[config.mk]
export PLATFORM = ihp-sg13g2
export DESIGN_NAME = alu_ctrl_pipe_flat
export DESIGN_NICKNAME = d
export VERILOG_FILES = /design/src/rtl/alu_ctrl_pipe_if.sv /design/src/rtl/alu_ctrl_pipe.sv /design/src/flat_wrapper.sv
export SDC_FILE = /design/constraint.sdc
export NUM_CORES = 1
export LEC_CHECK = 0
export BUFFER_PORTS_ARGS = -buffer_cell sg13g2_buf_4
export CAP_MARGIN = 25
export CORE_MARGIN = 20
export CORE_UTILIZATION = 38
export DETAILED_ROUTE_END_ITERATION = 10
export SYNTH_ARGS = -nofsm -noshare
export SYNTH_HDL_FRONTEND = slang
export SYNTH_SLANG_ARGS = --single-unit
[constraint.sdc]
create_clock -name clk -period 1.75 [get_ports clk]
set_input_delay 0.35 -clock clk [delete_from_list [all_inputs] [get_ports clk]]
set_output_delay 0.35 -clock clk [all_outputs]
set_load 0.01 [all_outputs]
[src/rtl/alu_ctrl_pipe_if.sv]
// ---------------------------------------------------------------------------
// alu_ctrl_pipe_if
// Bundles the upstream handshake, the downstream hold/flush controls and the
// registered control outputs of the ID/EX ALU control stage.
//   master : pipeline side (drives opcode/alu_on/in_valid/stall/flush)
//   slave  : alu_ctrl_pipe (drives in_ready and all registered controls)
// Optional: ALU_ILLEGAL_TRAP_EN adds illegal_sticky and illegal_opc.
// ---------------------------------------------------------------------------
interface alu_ctrl_pipe_if #(
  parameter int OPC_W  = 11,
  parameter int ALU_CW = 3
);
  logic [OPC_W-1:0]  opcode;
  logic              alu_on;
  logic              in_valid;
  logic              in_ready;
  logic              stall;
  logic              flush;
  logic              out_valid;
  logic [ALU_CW-1:0] alu_cntrl;
  logic [1:0]        unit_sel;
  logic              set_flags;
  logic              shift_left;
  logic              illegal;
  logic              mul_busy;
`ifdef ALU_ILLEGAL_TRAP_EN
  logic              illegal_sticky;
  logic [10:0]       illegal_opc;
`endif

  modport master (
    output opcode, alu_on, in_valid, stall, flush,
    input  in_ready, out_valid, alu_cntrl, unit_sel, set_flags,
           shift_left, illegal, mul_busy
`ifdef ALU_ILLEGAL_TRAP_EN
    , input illegal_sticky, illegal_opc
`endif
  );

  modport slave (
    input  opcode, alu_on, in_valid, stall, flush,
    output in_ready, out_valid, alu_cntrl, unit_sel, set_flags,
           shift_left, illegal, mul_busy
`ifdef ALU_ILLEGAL_TRAP_EN
    , output illegal_sticky, illegal_opc
`endif
  );
endinterface

[src/rtl/alu_ctrl_pipe.sv]
// ---------------------------------------------------------------------------
// alu_ctrl_pipe
// Registered ALU control stage at the ID/EX boundary. Decodes the 11-bit
// LEGv8 opcode (top 11 bits of opcode) into ALU op, execution unit select,
// flag-write and shift direction, with valid/ready handshake, stall, flush
// and a multi-cycle multiply wait.
// Ports:
//   clk      : clock, rising edge
//   reset_n  : asynchronous active-low reset
//   bus      : alu_ctrl_pipe_if.slave (handshake, stall/flush, controls)
// Optional macro ALU_ILLEGAL_TRAP_EN: records the first accepted illegal
//   opcode in illegal_sticky / illegal_opc (cleared only by reset).
// ---------------------------------------------------------------------------
module alu_ctrl_pipe #(
  parameter int OPC_W      = 11,
  parameter int ALU_CW     = 3,
  parameter int MUL_CYCLES = 4
) (
  input  logic            clk,
  input  logic            reset_n,
  alu_ctrl_pipe_if.slave  bus
);

  localparam int CNT_W = (MUL_CYCLES > 1) ? $clog2(MUL_CYCLES) : 1;
  localparam logic [CNT_W-1:0] CNT_LOAD = CNT_W'(MUL_CYCLES - 1);
  localparam logic [CNT_W-1:0] CNT_ONE  = CNT_W'(1);

  typedef enum logic [1:0] {IDLE, VALID, MUL_WAIT} state_t;

  state_t            state;
  logic [CNT_W-1:0]  mul_cnt;
  logic              out_valid_q;
  logic [2:0]        alu_q;
  logic [1:0]        unit_q;
  logic              flags_q;
  logic              shl_q;
  logic              ill_q;
  logic              busy_q;

  logic [10:0]       op11;
  logic [2:0]        dec_alu;
  logic [1:0]        dec_unit;
  logic              dec_flags;
  logic              dec_shl;
  logic              dec_ill;
  logic              dec_mul;
  logic              ready;
  logic              accept;
  logic              take_mul;

  assign op11 = bus.opcode[OPC_W-1 -: 11];

  // Opcode decode. With alu_on low every control stays zero and nothing is
  // flagged illegal; branches decode to pass-B on the ALU.
  always_comb begin
    dec_alu   = 3'b000;
    dec_unit  = 2'b00;
    dec_flags = 1'b0;
    dec_shl   = 1'b0;
    dec_ill   = 1'b0;
    dec_mul   = 1'b0;
    if (bus.alu_on) begin
      casez (op11)
        11'b10001011000: dec_alu = 3'b010;
        11'b10101011000: begin dec_alu = 3'b010; dec_flags = 1'b1; end
        11'b11001011000: dec_alu = 3'b011;
        11'b11101011000: begin dec_alu = 3'b011; dec_flags = 1'b1; end
        11'b1001000100?: dec_alu = 3'b010;
        11'b1101000100?: dec_alu = 3'b011;
        11'b11111000010,
        11'b11111000000: dec_alu = 3'b010;
        11'b10001010000: dec_alu = 3'b100;
        11'b10101010000: dec_alu = 3'b101;
        11'b11001010000: dec_alu = 3'b110;
        11'b11010011011: begin dec_unit = 2'b01; dec_shl = 1'b1; end
        11'b11010011010: dec_unit = 2'b01;
        11'b10011011000: begin dec_unit = 2'b10; dec_mul = 1'b1; end
        11'b100101?????,
        11'b10110100???,
        11'b01010100???: dec_alu = 3'b000;
        default:         dec_ill = 1'b1;
      endcase
    end
  end

  // The stage cannot take a new instruction while a multiply is in flight.
  assign ready    = !bus.stall && !bus.flush && (state != MUL_WAIT);
  assign accept   = bus.in_valid && ready;
  assign take_mul = dec_mul && (MUL_CYCLES > 1);

  // Main FSM and output register. Flush beats stall, stall freezes
  // everything, and the control fields only change on accept/flush/reset.
  always_ff @(posedge clk or negedge reset_n) begin
    if (!reset_n) begin
      state       <= IDLE;
      mul_cnt     <= '0;
      out_valid_q <= 1'b0;
      alu_q       <= 3'b000;
      unit_q      <= 2'b00;
      flags_q     <= 1'b0;
      shl_q       <= 1'b0;
      ill_q       <= 1'b0;
      busy_q      <= 1'b0;
    end else if (bus.flush) begin
      state       <= IDLE;
      mul_cnt     <= '0;
      out_valid_q <= 1'b0;
      alu_q       <= 3'b000;
      unit_q      <= 2'b00;
      flags_q     <= 1'b0;
      shl_q       <= 1'b0;
      ill_q       <= 1'b0;
      busy_q      <= 1'b0;
    end else if (!bus.stall) begin
      case (state)
        MUL_WAIT: begin
          if (mul_cnt <= CNT_ONE) begin
            state       <= VALID;
            mul_cnt     <= '0;
            out_valid_q <= 1'b1;
            busy_q      <= 1'b0;
          end else begin
            mul_cnt <= mul_cnt - CNT_ONE;
          end
        end
        default: begin
          if (accept) begin
            alu_q   <= dec_alu;
            unit_q  <= dec_unit;
            flags_q <= dec_flags;
            shl_q   <= dec_shl;
            ill_q   <= dec_ill;
            if (take_mul) begin
              state       <= MUL_WAIT;
              mul_cnt     <= CNT_LOAD;
              out_valid_q <= 1'b0;
              busy_q      <= 1'b1;
            end else begin
              state       <= VALID;
              out_valid_q <= 1'b1;
            end
          end else begin
            state       <= IDLE;
            out_valid_q <= 1'b0;
          end
        end
      endcase
    end
  end

  assign bus.in_ready   = ready;
  assign bus.out_valid  = out_valid_q;
  assign bus.alu_cntrl  = ALU_CW'(alu_q);
  assign bus.unit_sel   = unit_q;
  assign bus.set_flags  = flags_q;
  assign bus.shift_left = shl_q;
  assign bus.illegal    = ill_q;
  assign bus.mul_busy   = busy_q;

`ifdef ALU_ILLEGAL_TRAP_EN
  logic        sticky_q;
  logic [10:0] opc_q;

  // Only the first accepted illegal opcode is kept; flush leaves it alone.
  always_ff @(posedge clk or negedge reset_n) begin
    if (!reset_n) begin
      sticky_q <= 1'b0;
      opc_q    <= '0;
    end else if (accept && dec_ill && !sticky_q) begin
      sticky_q <= 1'b1;
      opc_q    <= op11;
    end
  end

  assign bus.illegal_sticky = sticky_q;
  assign bus.illegal_opc    = opc_q;
`endif

endmodule

[src/flat_wrapper.sv]
// flat-port wrapper written by rule: the top's interface ports become plain ports
module alu_ctrl_pipe_flat 
#(
  parameter int OPC_W      = 11,
  parameter int ALU_CW     = 3,
  parameter int MUL_CYCLES = 4
)
  (clk, reset_n, bus_opcode, bus_alu_on, bus_in_valid, bus_stall, bus_flush, bus_in_ready, bus_out_valid, bus_alu_cntrl, bus_unit_sel, bus_set_flags, bus_shift_left, bus_illegal, bus_mul_busy);
  alu_ctrl_pipe_if #(.OPC_W(OPC_W), .ALU_CW(ALU_CW)) bus_i ();
  input  logic clk;
  input  logic reset_n;
  input wire logic [$bits(bus_i.opcode)-1:0] bus_opcode;
  input wire logic [$bits(bus_i.alu_on)-1:0] bus_alu_on;
  input wire logic [$bits(bus_i.in_valid)-1:0] bus_in_valid;
  input wire logic [$bits(bus_i.stall)-1:0] bus_stall;
  input wire logic [$bits(bus_i.flush)-1:0] bus_flush;
  output wire logic [$bits(bus_i.in_ready)-1:0] bus_in_ready;
  output wire logic [$bits(bus_i.out_valid)-1:0] bus_out_valid;
  output wire logic [$bits(bus_i.alu_cntrl)-1:0] bus_alu_cntrl;
  output wire logic [$bits(bus_i.unit_sel)-1:0] bus_unit_sel;
  output wire logic [$bits(bus_i.set_flags)-1:0] bus_set_flags;
  output wire logic [$bits(bus_i.shift_left)-1:0] bus_shift_left;
  output wire logic [$bits(bus_i.illegal)-1:0] bus_illegal;
  output wire logic [$bits(bus_i.mul_busy)-1:0] bus_mul_busy;
  assign bus_i.opcode = bus_opcode;
  assign bus_i.alu_on = bus_alu_on;
  assign bus_i.in_valid = bus_in_valid;
  assign bus_i.stall = bus_stall;
  assign bus_i.flush = bus_flush;
  assign bus_in_ready = bus_i.in_ready;
  assign bus_out_valid = bus_i.out_valid;
  assign bus_alu_cntrl = bus_i.alu_cntrl;
  assign bus_unit_sel = bus_i.unit_sel;
  assign bus_set_flags = bus_i.set_flags;
  assign bus_shift_left = bus_i.shift_left;
  assign bus_illegal = bus_i.illegal;
  assign bus_mul_busy = bus_i.mul_busy;
  alu_ctrl_pipe #(.OPC_W(OPC_W), .ALU_CW(ALU_CW), .MUL_CYCLES(MUL_CYCLES)) u_core (.clk(clk), .reset_n(reset_n), .bus(bus_i));
endmodule
==> qor.txt, run 1 <==
# DRC: 0
overall routing resource usage: 4.60%
CTS root buffer: buf_2
worst flop-to-flop path startpoint: u_core.state[1]
Final ANT Viol Nets: 0
worst r2r path cells: 5
Critical Path Start Type: primary input
Crit path arrival time: 1220 ps
setup bufs post-CTS: 0
max-fanout violation count: 0
# setup viols final: 0
routed via count: 904
Avg Cell Area, Syn: 14.4 sq um
Tcrit/Tclk final: 66.3%
register area share after synthesis: 41.8%
post-layout min period: 1160 ps
n_diodes: 0
layout cell share with drive strength beyond 1: 25.9%
main flop type after synthesis: dfrbpq_1
global route overflow: 0
Worst Path Required: 1810 ps
commonest non-fill, non-tap cell in the layout: buf_4
tap cells: 0
kind of critical path: in2reg
die area: 0.0107 sq mm
status: complete, no violations
Synth Cell Area: 0.00152 sq mm
Slew @ Worst Pin: 231 ps
Worst-Skew Late Latency: 170 ps
Worst R2R Setup Slack: 660 ps
Core Rows: 16
first-iteration detailed-routing DRC count: 97
CTS H-tree depth: 1
MaxCap Viol Count: 0
leakage: 124 nW
Die Width: 103 microns
Critical Path Fanout Max: 5
Place WS: 437 ps
clock sinks: 13
initial antenna violation count: 0
hpwl dp: 2.79 mm
max-slew violation count: 0
CORE AREA: 0.00380 sq mm
post-cts sizing count: 0
port bufs: 27
vias per cell: 6.50
hold path endpoint: u_core.bus.illegal
worst setup margin: 589 ps
Placed Cells: 135
setup tns final: 0 ps
number of global-route vias before repair: 949
Final #Nets: 157
# IOs: 28
WHS Path Cells: 2
largest net degree at the start of global routing: 9
unrepaired setup endpoints after global routing: no
routed len/inst: 24.3 microns
Hold Buf Count CTS: 0
relative slew slack: 90.8%
DRT Wirelength: 3.37 mm
Synth cell types: 25
total power: 0.568 mW
cell count after synthesis: 106
fmax: 0.861 GHz
Yosys warning count: 1
chip height: 103 microns
Longest Clk Path Bufs: 2
clock skew: 6.58 ps
clk slew on worst S/H paths: 80 ps
Hold Crit Class: reg2reg
pwr/cell area: 289 mW/mm^2
Post-Layout Cell Count: 139
Setup crit end kind: register
final hold slack: 300 ps
syn_nets: 123
IR drop worst, VDD: 2.96 mV
Hold Startpoint: u_core.bus.illegal
Hold Vio Cnt, Final: 0
FF-to-FF End: u_core.bus.mul_busy
first-pass GRT wire length: 5.57 mm
commonest non-fill, non-tap cells in the layout: buf_4 (27), dfrbpq_1 (13), inv_1 (10), nand2_1 (10), o21ai_1 (9)
GP Congestion: 0.534
CTS tree: built
Num CTS Buffers: 3
initial core utilization: 40.0%
P&R area growth vs syn: 28.8%
drt first pass iters: 4
FF+latch count, synth: 13
## where the power goes
part | switching, mW | internal (mW) | total, mW
combinational | 0.0363 | 0.0335 | 0.0698
sequential | 0.00147 | 0.400 | 0.401
clock | 0.0602 | 0.0362 | 0.0965
## kinds of logic after synthesis
logic type / Yosys count / share of synthesized area, %
AND/OR/NAND/NOR: 56 / 35.2
flip-flops: 13 / 41.8
buffers and inverters: 9 / 3.22
AO/OA/AOI/OAI: 27 / 18.6
multiplexers: 1 / 1.19
## worst max-delay path: stages
cell	delay, ps
buf_4	70
nor2b_1	190
and2_1	180
nand4_1	140
nor3_1	140
a21o_1	140
## routing by layer
metal	GRT usage (%)	wire length, microns	vias up
Metal1	-	-	456
Metal2	11.7	1710	423
Metal3	7.30	1590	23
Metal4	0	74	2
Metal5	0	3	-
## how the worst max path moves through the flow
stage,start,end,cells after the start
finish,bus_opcode[3],u_core.bus.shift_left,6
global route,u_core.bus.out_valid,u_core.bus.mul_busy,5
CTS,bus_opcode[3],u_core.bus.shift_left,6
detailed placement,bus_opcode[3],u_core.bus.shift_left,6
global placement,bus_opcode[3],u_core.bus.shift_left,6
floorplan,bus_opcode[3],u_core.bus.shift_left,5
## metrics by stage
stage | cell area, sq um | utilization (%)
2_1_floorplan | 1520 | -
3_3_place_gp | 1930 | 50.7
3_5_place_dp | 1930 | 50.7
4_1_cts | 1960 | 51.6
5_1_grt | 1960 | 51.6
6_report | 1960 | 51.6
## cell type report
class	instances	area, sq um
Fill cell	231	1840
Timing Repair Buffer	29	406
Inverter	9	49.0
Clock inverter	1	5.44
Multi-Input combinational cell	84	836
Sequential cell	13	637
Clock buffer	3	27.2
## registers in the layout, indices dropped and copies added, names as in the netlist
signal / flops
u_core.mul_cnt: 2
u_core.bus.illegal: 1
u_core.state: 1
u_core.bus.out_valid: 1
u_core.bus.shift_left: 1
u_core.bus.set_flags: 1
u_core.bus.mul_busy: 1
u_core.bus.unit_sel: 2
u_core.bus.alu_cntrl: 3
## cells in the mapped netlist (all sizes together) (3+ instances only)
library cell  instances  area, sq um
o21ai                 9         81.6
nand3                 5         45.4
a21o                  5         63.5
nor4                  5         65.3
nand2                10         72.6
inv                   9         49.0
and4                  3         45.4
nor2                  8         61.7
nand4                 4         43.5
and2                  4         36.3
or2                   3         27.2
nor2b                 9         88.9
a21oi                 9         87.1
dfrbpq               13          637
No activity file was read; power rests on OpenSTA's default activity.
==> run 2, diff against run 1 <==
--- a/config.mk
+++ b/config.mk
@@ -5,6 +5,7 @@
 export SDC_FILE = /design/constraint.sdc
 export NUM_CORES = 1
 export LEC_CHECK = 0
+export ABC_AREA = 1
 export BUFFER_PORTS_ARGS = -buffer_cell sg13g2_buf_4
 export CAP_MARGIN = 25
 export CORE_MARGIN = 20
==> constraint.sdc (replaced) <==
create_clock -name clk -period 1 [get_ports clk]
set_input_delay 0.2 -clock clk [delete_from_list [all_inputs] [get_ports clk]]
set_output_delay 0.2 -clock clk [all_outputs]
set_load 0.01 [all_outputs]
==> qor.txt, run 2 <==
first-iteration detailed-routing DRC count: 54 (was 97)
# IOs: 28 (unchanged)
die area: 0.0113 sq mm (was 0.0107 sq mm)
first-pass GRT wire length: 5.77 mm (was 5.57 mm)
total power: 1.03 mW (was 0.568 mW)
CTS root buffer: buf_2 (unchanged)
MaxCap Viol Count: 0 (unchanged)
Crit path max-delay family: simple AND/OR/NAND/NOR gates (unchanged)
# DRC: 0 (unchanged)
kind of critical path: reg2reg (was in2reg)
Slew @ Worst Pin: 176 ps (was 231 ps)
Tcrit/Tclk final: 97.5%
clk slew on worst S/H paths: 80 ps (about the same)
status: complete, no violations (unchanged)
max FFs per register: 3 (unchanged)
max-slew violation count: 0 (unchanged)
layout cell share with drive strength beyond 1: 24.7% (was 25.9%)
register area share after synthesis: 38.3% (was 41.8%)
cell count after synthesis: 146 (was 106)
tap cells: 0 (unchanged)
worst path buffer plus inverter count: 2 (was 1)
final hold slack: 228 ps (was 300 ps)
port bufs: 27 (unchanged)
Clk pwr share: 16.7% (was 17.0%)
chip height: 106 microns (was 103 microns)
GP Congestion: 0.534 (about the same)
worst flop-to-flop path startpoint: u_core.bus.out_valid (was u_core.state[1])
commonest non-fill, non-tap cells in the layout: nand2_1 (41), buf_4 (27), nor2_1 (24) (was buf_4 (27), dfrbpq_1 (13), inv_1 (10), nand2_1 (10), o21ai_1 (9))
FF+latch count, synth: 13 (unchanged)
Finished Cell Area: 0.00219 sq mm (was 0.00196 sq mm)
Net Sw Power: 0.187 mW (was 0.0980 mW)
global route overflow: 0 (unchanged)
xor/xnor cell area share of the yosys netlist: 0% (unchanged)
Hold Crit Class: in2async (was reg2reg)
n_diodes: 0 (unchanged)
Setup crit end kind: register (unchanged)
syn_nets: 163 (was 123)
initial core utilization: 41.8% (was 40.0%)
most frequent cells after synthesis: nand2_1 (43), nor2_1 (24), inv_1 (21), dfrbpq_1 (13), nand3_1 (11) (was dfrbpq_1 (13), nand2_1 (10), inv_1 (9), o21ai_1 (9), a21oi_1 (8))
mux cell area share after synthesis: 0% (was 1.19%)
P&R area growth vs syn: 31.8% (was 28.8%)
CP max stage delay: 220 ps (was 190 ps)
Critical Path Slowest Stage Cell: dfrbpq_2 (was nor2b_1)
Synth Cell Area: 0.00166 sq mm (was 0.00152 sq mm)
Seq pwr share: 69.7% (was 70.7%)
Num CTS Buffers: 3 (unchanged)
simple-gate area share of the yosys netlist: 46.8% (was 35.2%)
CORE AREA: 0.00398 sq mm (was 0.00380 sq mm)
largest net degree at the start of global routing: 8 (was 9)
crit-path cells: inv_2 > nand2_2 > nand2_2 > nor2_2 > nand2_2 > nor2_2 > nand2b_1 > buf_1 > o21ai_1 (was buf_4 > nor2b_1 > and2_1 > nand4_1 > nor3_1 > a21o_1)
leakage: 122 nW (was 124 nW)
post-synth top area share: 38.3% (was 41.8%)
overall routing resource usage: 4.59% (was 4.60%)
Worst-Skew Late Latency: 180 ps (was 170 ps)
Avg Cell Area, Syn: 11.4 sq um (was 14.4 sq um)
placed instance area: 0.00211 sq mm (was 0.00193 sq mm)
Final #Nets: 208 (was 157)
area leader, netlist: dfrbpq_1 (unchanged)
Critical Path Fanout Max: 4 (was 5)
clock sinks: 13 (unchanged)
Comb power frac: 13.6% (was 12.3%)
commonest non-fill, non-tap cell in the layout: nand2_1 (was buf_4)
multi-input logic area: 887 sq um (was 836 sq um)
CTS H-tree depth: 1 (unchanged)
Crit path arrival time: 1030 ps (was 1220 ps)
Critical Path Start Type: register (was primary input)
Core Rows: 16 (unchanged)
pwr/cell area: 469 mW/mm^2 (was 289 mW/mm^2)
relative slew slack: 93.0% (was 90.8%)
vias per cell: 5.12 (was 6.50)
routed via count: 972 (was 904)
Compound-Gate Fraction of Synth Area: 6.10% (was 18.6%)
hpwl dp: 2.89 mm (was 2.79 mm)
unrepaired setup endpoints after global routing: yes (was no)
initial antenna violation count: 0 (unchanged)
post-layout util: 55.2% (was 51.6%)
Synth cell types: 16 (was 25)
P_int: 0.842 mW (was 0.470 mW)
main flop type after synthesis: dfrbpq_1 (unchanged)
most frequent cell after synthesis: nand2_1 (was dfrbpq_1)
fill count: 241 (was 231)
fmax: 1.03 GHz
Yosys warning count: 1 (unchanged)
routed len/inst: 18.1 microns (was 24.3 microns)
Sequential Area: 639 sq um (was 637 sq um)
CTS tree: built (unchanged)
post-layout min period: 975 ps
drt first pass iters: 4 (unchanged)
max-fanout violation count: 0 (unchanged)
Hold Buf Count CTS: 0 (unchanged)
IR drop worst, VDD: 4.72 mV (was 2.96 mV)
CP startpoint: u_core.bus.out_valid (was bus_opcode[3])
Sw Share: 18.2% (was 17.3%)
# setup viols final: 0 (unchanged)
Longest Clk Path Bufs: 2 (unchanged)
number of global-route vias before repair: 1,052 (was 949)
Hold Vio Cnt, Final: 0 (unchanged)
DRT Wirelength: 3.43 mm (was 3.37 mm)
Worst Path Required: 1050 ps (was 1810 ps)
Die Width: 106 microns (was 103 microns)
clock skew: 9.50 ps (was 6.58 ps)
largest cells by area after synthesis: dfrbpq_1 (38%), nand2_1 (19%), nor2_1 (10%) (was dfrbpq_1 (42%), o21ai_1 (5.4%), a21oi_1 (4.8%))
most used cell, CP: nand2_2
main combinational cell family by area after synthesis: simple AND/OR/NAND/NOR gates (unchanged)
Final ANT Viol Nets: 0 (unchanged)
run 2: power groups by stage:
stage	Clock, mW	Sequential (mW)	Combinational [mW]
global placement	0	0.732	0.137
finish	0.172	0.718	0.140
detailed placement	0	0.733	0.138
global route	0.197	0.716	0.158
floorplan	0	0.733	0.0600
CTS	0.179	0.717	0.139
run 2: per-stage QoR:
step	setup WS [ps]	setup TNS, ps	instances
after floorplan	96.5	0	146
after global placement	-4.81	-4.81	180
after detailed placement	-8.62	-20.1	180
after CTS	29.6	0	184
after global routing	-62.0	-266	190
final	25.0	0	190
run 2: cell type report:
| class | count | share of cell area [%] |
|---|---|---|
| clock inverter | 1 | 0.248 |
| timing repair buffer | 40 | 22.2 |
| inverter | 25 | 6.70 |
| sequential | 13 | 29.1 |
| clock buffer | 3 | 1.24 |
| multi-input combinational | 108 | 40.4 |
run 2: kinds of logic after synthesis:
| group | Yosys count |
|---|---|
| and+or+nand+nor | 97 |
| buffers and inverters | 25 |
| DFF | 13 |
| AOI/OAI and AO/OA | 11 |
run 2: repair_timing:
item                                    4_1_cts  5_1_grt
resized for setup                             0        3
setup buffers                                 0        6
endpoints found under the setup margin        0       10
run 2: path summary, 6_finish.rpt:
check	end	cells after the start	slack, ps
max	u_core.bus.unit_sel[0]	9	20
max reg2reg	u_core.bus.unit_sel[0]	9	20
min reg2reg	u_core.bus.shift_left	2	300
min in group clk	u_core.bus.unit_sel[1]	4	230
min	u_core.bus.out_valid	1	230
max in group asynchronous	u_core.bus.alu_cntrl[0]	2	580
run 2: per-layer routing:
layer   routed length [microns]  vias to the layer above  track usage (%)
Metal1                        -                      546                -
Metal2                     1720                      416             10.5
Metal3                     1660                       10             8.13
Metal4                       48                        0                0
Metal5                        0                        -                0
==> run 3, diff against run 2 <==
--- a/config.mk
+++ b/config.mk
@@ -8,9 +8,10 @@
 export ABC_AREA = 1
 export BUFFER_PORTS_ARGS = -buffer_cell sg13g2_buf_4
 export CAP_MARGIN = 25
-export CORE_MARGIN = 20
-export CORE_UTILIZATION = 38
+export CORE_AREA = 20 20 83 86
 export DETAILED_ROUTE_END_ITERATION = 10
+export DIE_AREA = 0 0 103 106
+export PLACE_DENSITY = 0.69
 export SYNTH_ARGS = -nofsm -noshare
 export SYNTH_HDL_FRONTEND = slang
 export SYNTH_SLANG_ARGS = --single-unit
==> qor.txt, run 3 (synthesized netlist as in run 2, its figures left out) <==
overall routing resource usage: 4.76% (was 4.59%)
post-cts sizing count: 0 (unchanged)
max-slew violation count: 0 (unchanged)
Critical Path Fanout Max: 3 (was 4)
worst path buffer plus inverter count: 2 (unchanged)
Die Width: 103 microns (was 106 microns)
Post-Layout Cell Count: 184 (was 190)
largest net degree at the start of global routing: 9 (was 8)
Placed Cells: 180 (unchanged)
layout cell share with drive strength beyond 1: 23.9% (was 24.7%)
Critical Path Slowest Stage Cell: dfrbpq_2 (unchanged)
clk slew on worst S/H paths: 80 ps (about the same)
Slew @ Worst Pin: 188 ps (was 176 ps)
Tcrit/Tclk final: 90.1% (was 97.5%)
first-iteration detailed-routing DRC count: 55 (was 54)
Hold Buf Count CTS: 0 (unchanged)
clock sinks: 13 (unchanged)
# DRC: 0 (unchanged)
crit-path cells: inv_2 > nand2_2 > nand2_2 > nor2_2 > buf_4 (was inv_2 > nand2_2 > nand2_2 > nor2_2 > nand2_2 > nor2_2 > nand2b_1 > buf_1 > o21ai_1)
CTS H-tree depth: 1 (unchanged)
unrepaired setup endpoints after global routing: no (was yes)
commonest non-fill, non-tap cells in the layout: nand2_1 (43), buf_4 (27), nor2_1 (24) (was nand2_1 (41), buf_4 (27), nor2_1 (24))
Worst Path Required: 800 ps (was 1050 ps)
clock skew: 6.97 ps (was 9.50 ps)
max-fanout violation count: 0 (unchanged)
MaxCap Viol Count: 0 (unchanged)
first-pass GRT wire length: 5.85 mm (was 5.77 mm)
tap cells: 0 (unchanged)
routed len/inst: 18.6 microns (was 18.1 microns)
Place WS: -7.56 ps (was -8.62 ps)
Setup crit end kind: primary output (was register)
relative slew slack: 92.5% (was 93.0%)
hpwl dp: 2.99 mm (was 2.89 mm)
commonest non-fill, non-tap cell in the layout: nand2_1 (unchanged)
Worst-Skew Late Latency: 180 ps (about the same)
chip height: 106 microns (about the same)
n_diodes: 0 (unchanged)
initial core utilization: 44.1% (was 41.8%)
fmax: 1.11 GHz (was 1.03 GHz)
Hold Vio Cnt, Final: 0 (unchanged)
Num CTS Buffers: 3 (unchanged)
IR drop worst, VDD: 10.2 mV (was 4.72 mV)
number of global-route vias before repair: 1,015 (was 1,052)
Hold Crit Class: in2async (unchanged)
Longest Clk Path Bufs: 2 (unchanged)
pwr/cell area: 481 mW/mm^2 (was 469 mW/mm^2)
placed instance area: 0.00211 sq mm (about the same)
# IOs: 28 (unchanged)
CTS tree: built (unchanged)
global route overflow: 0 (unchanged)
setup bufs post-CTS: 0 (unchanged)
drt first pass iters: 4 (unchanged)
port bufs: 27 (unchanged)
most used cell, CP: nand2_2 (unchanged)
leakage: 111 nW (was 122 nW)
post-layout min period: 901 ps (was 975 ps)
status: complete, no violations (unchanged)
multi-input logic area: 880 sq um (was 887 sq um)
initial antenna violation count: 0 (unchanged)
vias per cell: 5.15 (was 5.12)
Worst R2R Setup Slack: 100 ps (was 20 ps)
Core Rows: 16 (unchanged)
Crit path max-delay family: flip-flops (was simple AND/OR/NAND/NOR gates)
worst setup margin: 98.5 ps (was 25.0 ps)
max FFs per register: 3 (unchanged)
Final #Nets: 202 (was 208)
GP Congestion: 0.536 (was 0.534)
# setup viols final: 0 (unchanged)
Finished Cell Area: 0.00214 sq mm (was 0.00219 sq mm)
CTS root buffer: buf_2 (unchanged)
CP max stage delay: 220 ps (about the same)
kind of critical path: reg2out (was reg2reg)
P&R area growth vs syn: 28.7% (was 31.8%)
fill count: 232 (was 241)
Sequential Area: 639 sq um (unchanged)
Critical Path Start Type: register (unchanged)
die area: 0.0109 sq mm (was 0.0113 sq mm)
Final ANT Viol Nets: 0 (unchanged)
Crit path arrival time: 700 ps (was 1030 ps)
routed via count: 948 (was 972)
CORE AREA: 0.00377 sq mm (was 0.00398 sq mm)
DRT Wirelength: 3.42 mm (was 3.43 mm)
## run 3: final cells by class
type / instances / share of cell area (%)
flip-flops and latches: 13 / 29.8
clock inverters: 1 / 0.254
repair buffers: 34 / 20.7
clock buffers: 3 / 1.27
inverters: 25 / 6.86
multi-input cells: 108 / 41.1
## run 3: path summary, 6_finish.rpt
path	depth (start not counted)	to	from
worst min-delay path	1	u_core.bus.alu_cntrl[2]	reset_n
worst max-delay path	5	bus_in_ready	u_core.bus.out_valid
worst min register to register	2	u_core.bus.shift_left	u_core.bus.shift_left
max in group asynchronous	2	u_core.bus.out_valid	reset_n
worst max register to register	10	u_core.mul_cnt[1]	u_core.bus.out_valid
min in group clk	4	u_core.bus.unit_sel[1]	bus_flush
## run 3: per-layer routing
metal   up-vias  track usage [%]  wire, microns
Metal5        -                0              0
Metal4        0                0             38
Metal3       14             7.87           1570
Metal2      399             11.7           1810
Metal1      535                -              -
## run 3: report_power, final
group	internal, mW	switching, mW
logic	0.0656	0.0730
clock network	0.0636	0.111
registers	0.712	0.00545
## run 3: worst register-to-register path: stages (launching register included)
cell and delay (ps):
dfrbpq_2 220, inv_2 30, nand2_2 40, nand2_2 50, nor2_2 80, nand2_2 70
inv_1 80, nand2_2 90, nand2_2 50, nor2_1 40, nor2_1 50
## run 3: stage by stage
step	hold WS (ps)	total power, mW	TNS (ps)	utilization (%)
4_1_cts	223	1.04	0	56.7
2_1_floorplan	282	0.793	0	-
5_1_grt	208	1.07	0	56.7
3_5_place_dp	286	0.871	-12.5	55.8
3_3_place_gp	283	0.869	0	55.8
6_report	229	1.03	0	56.7
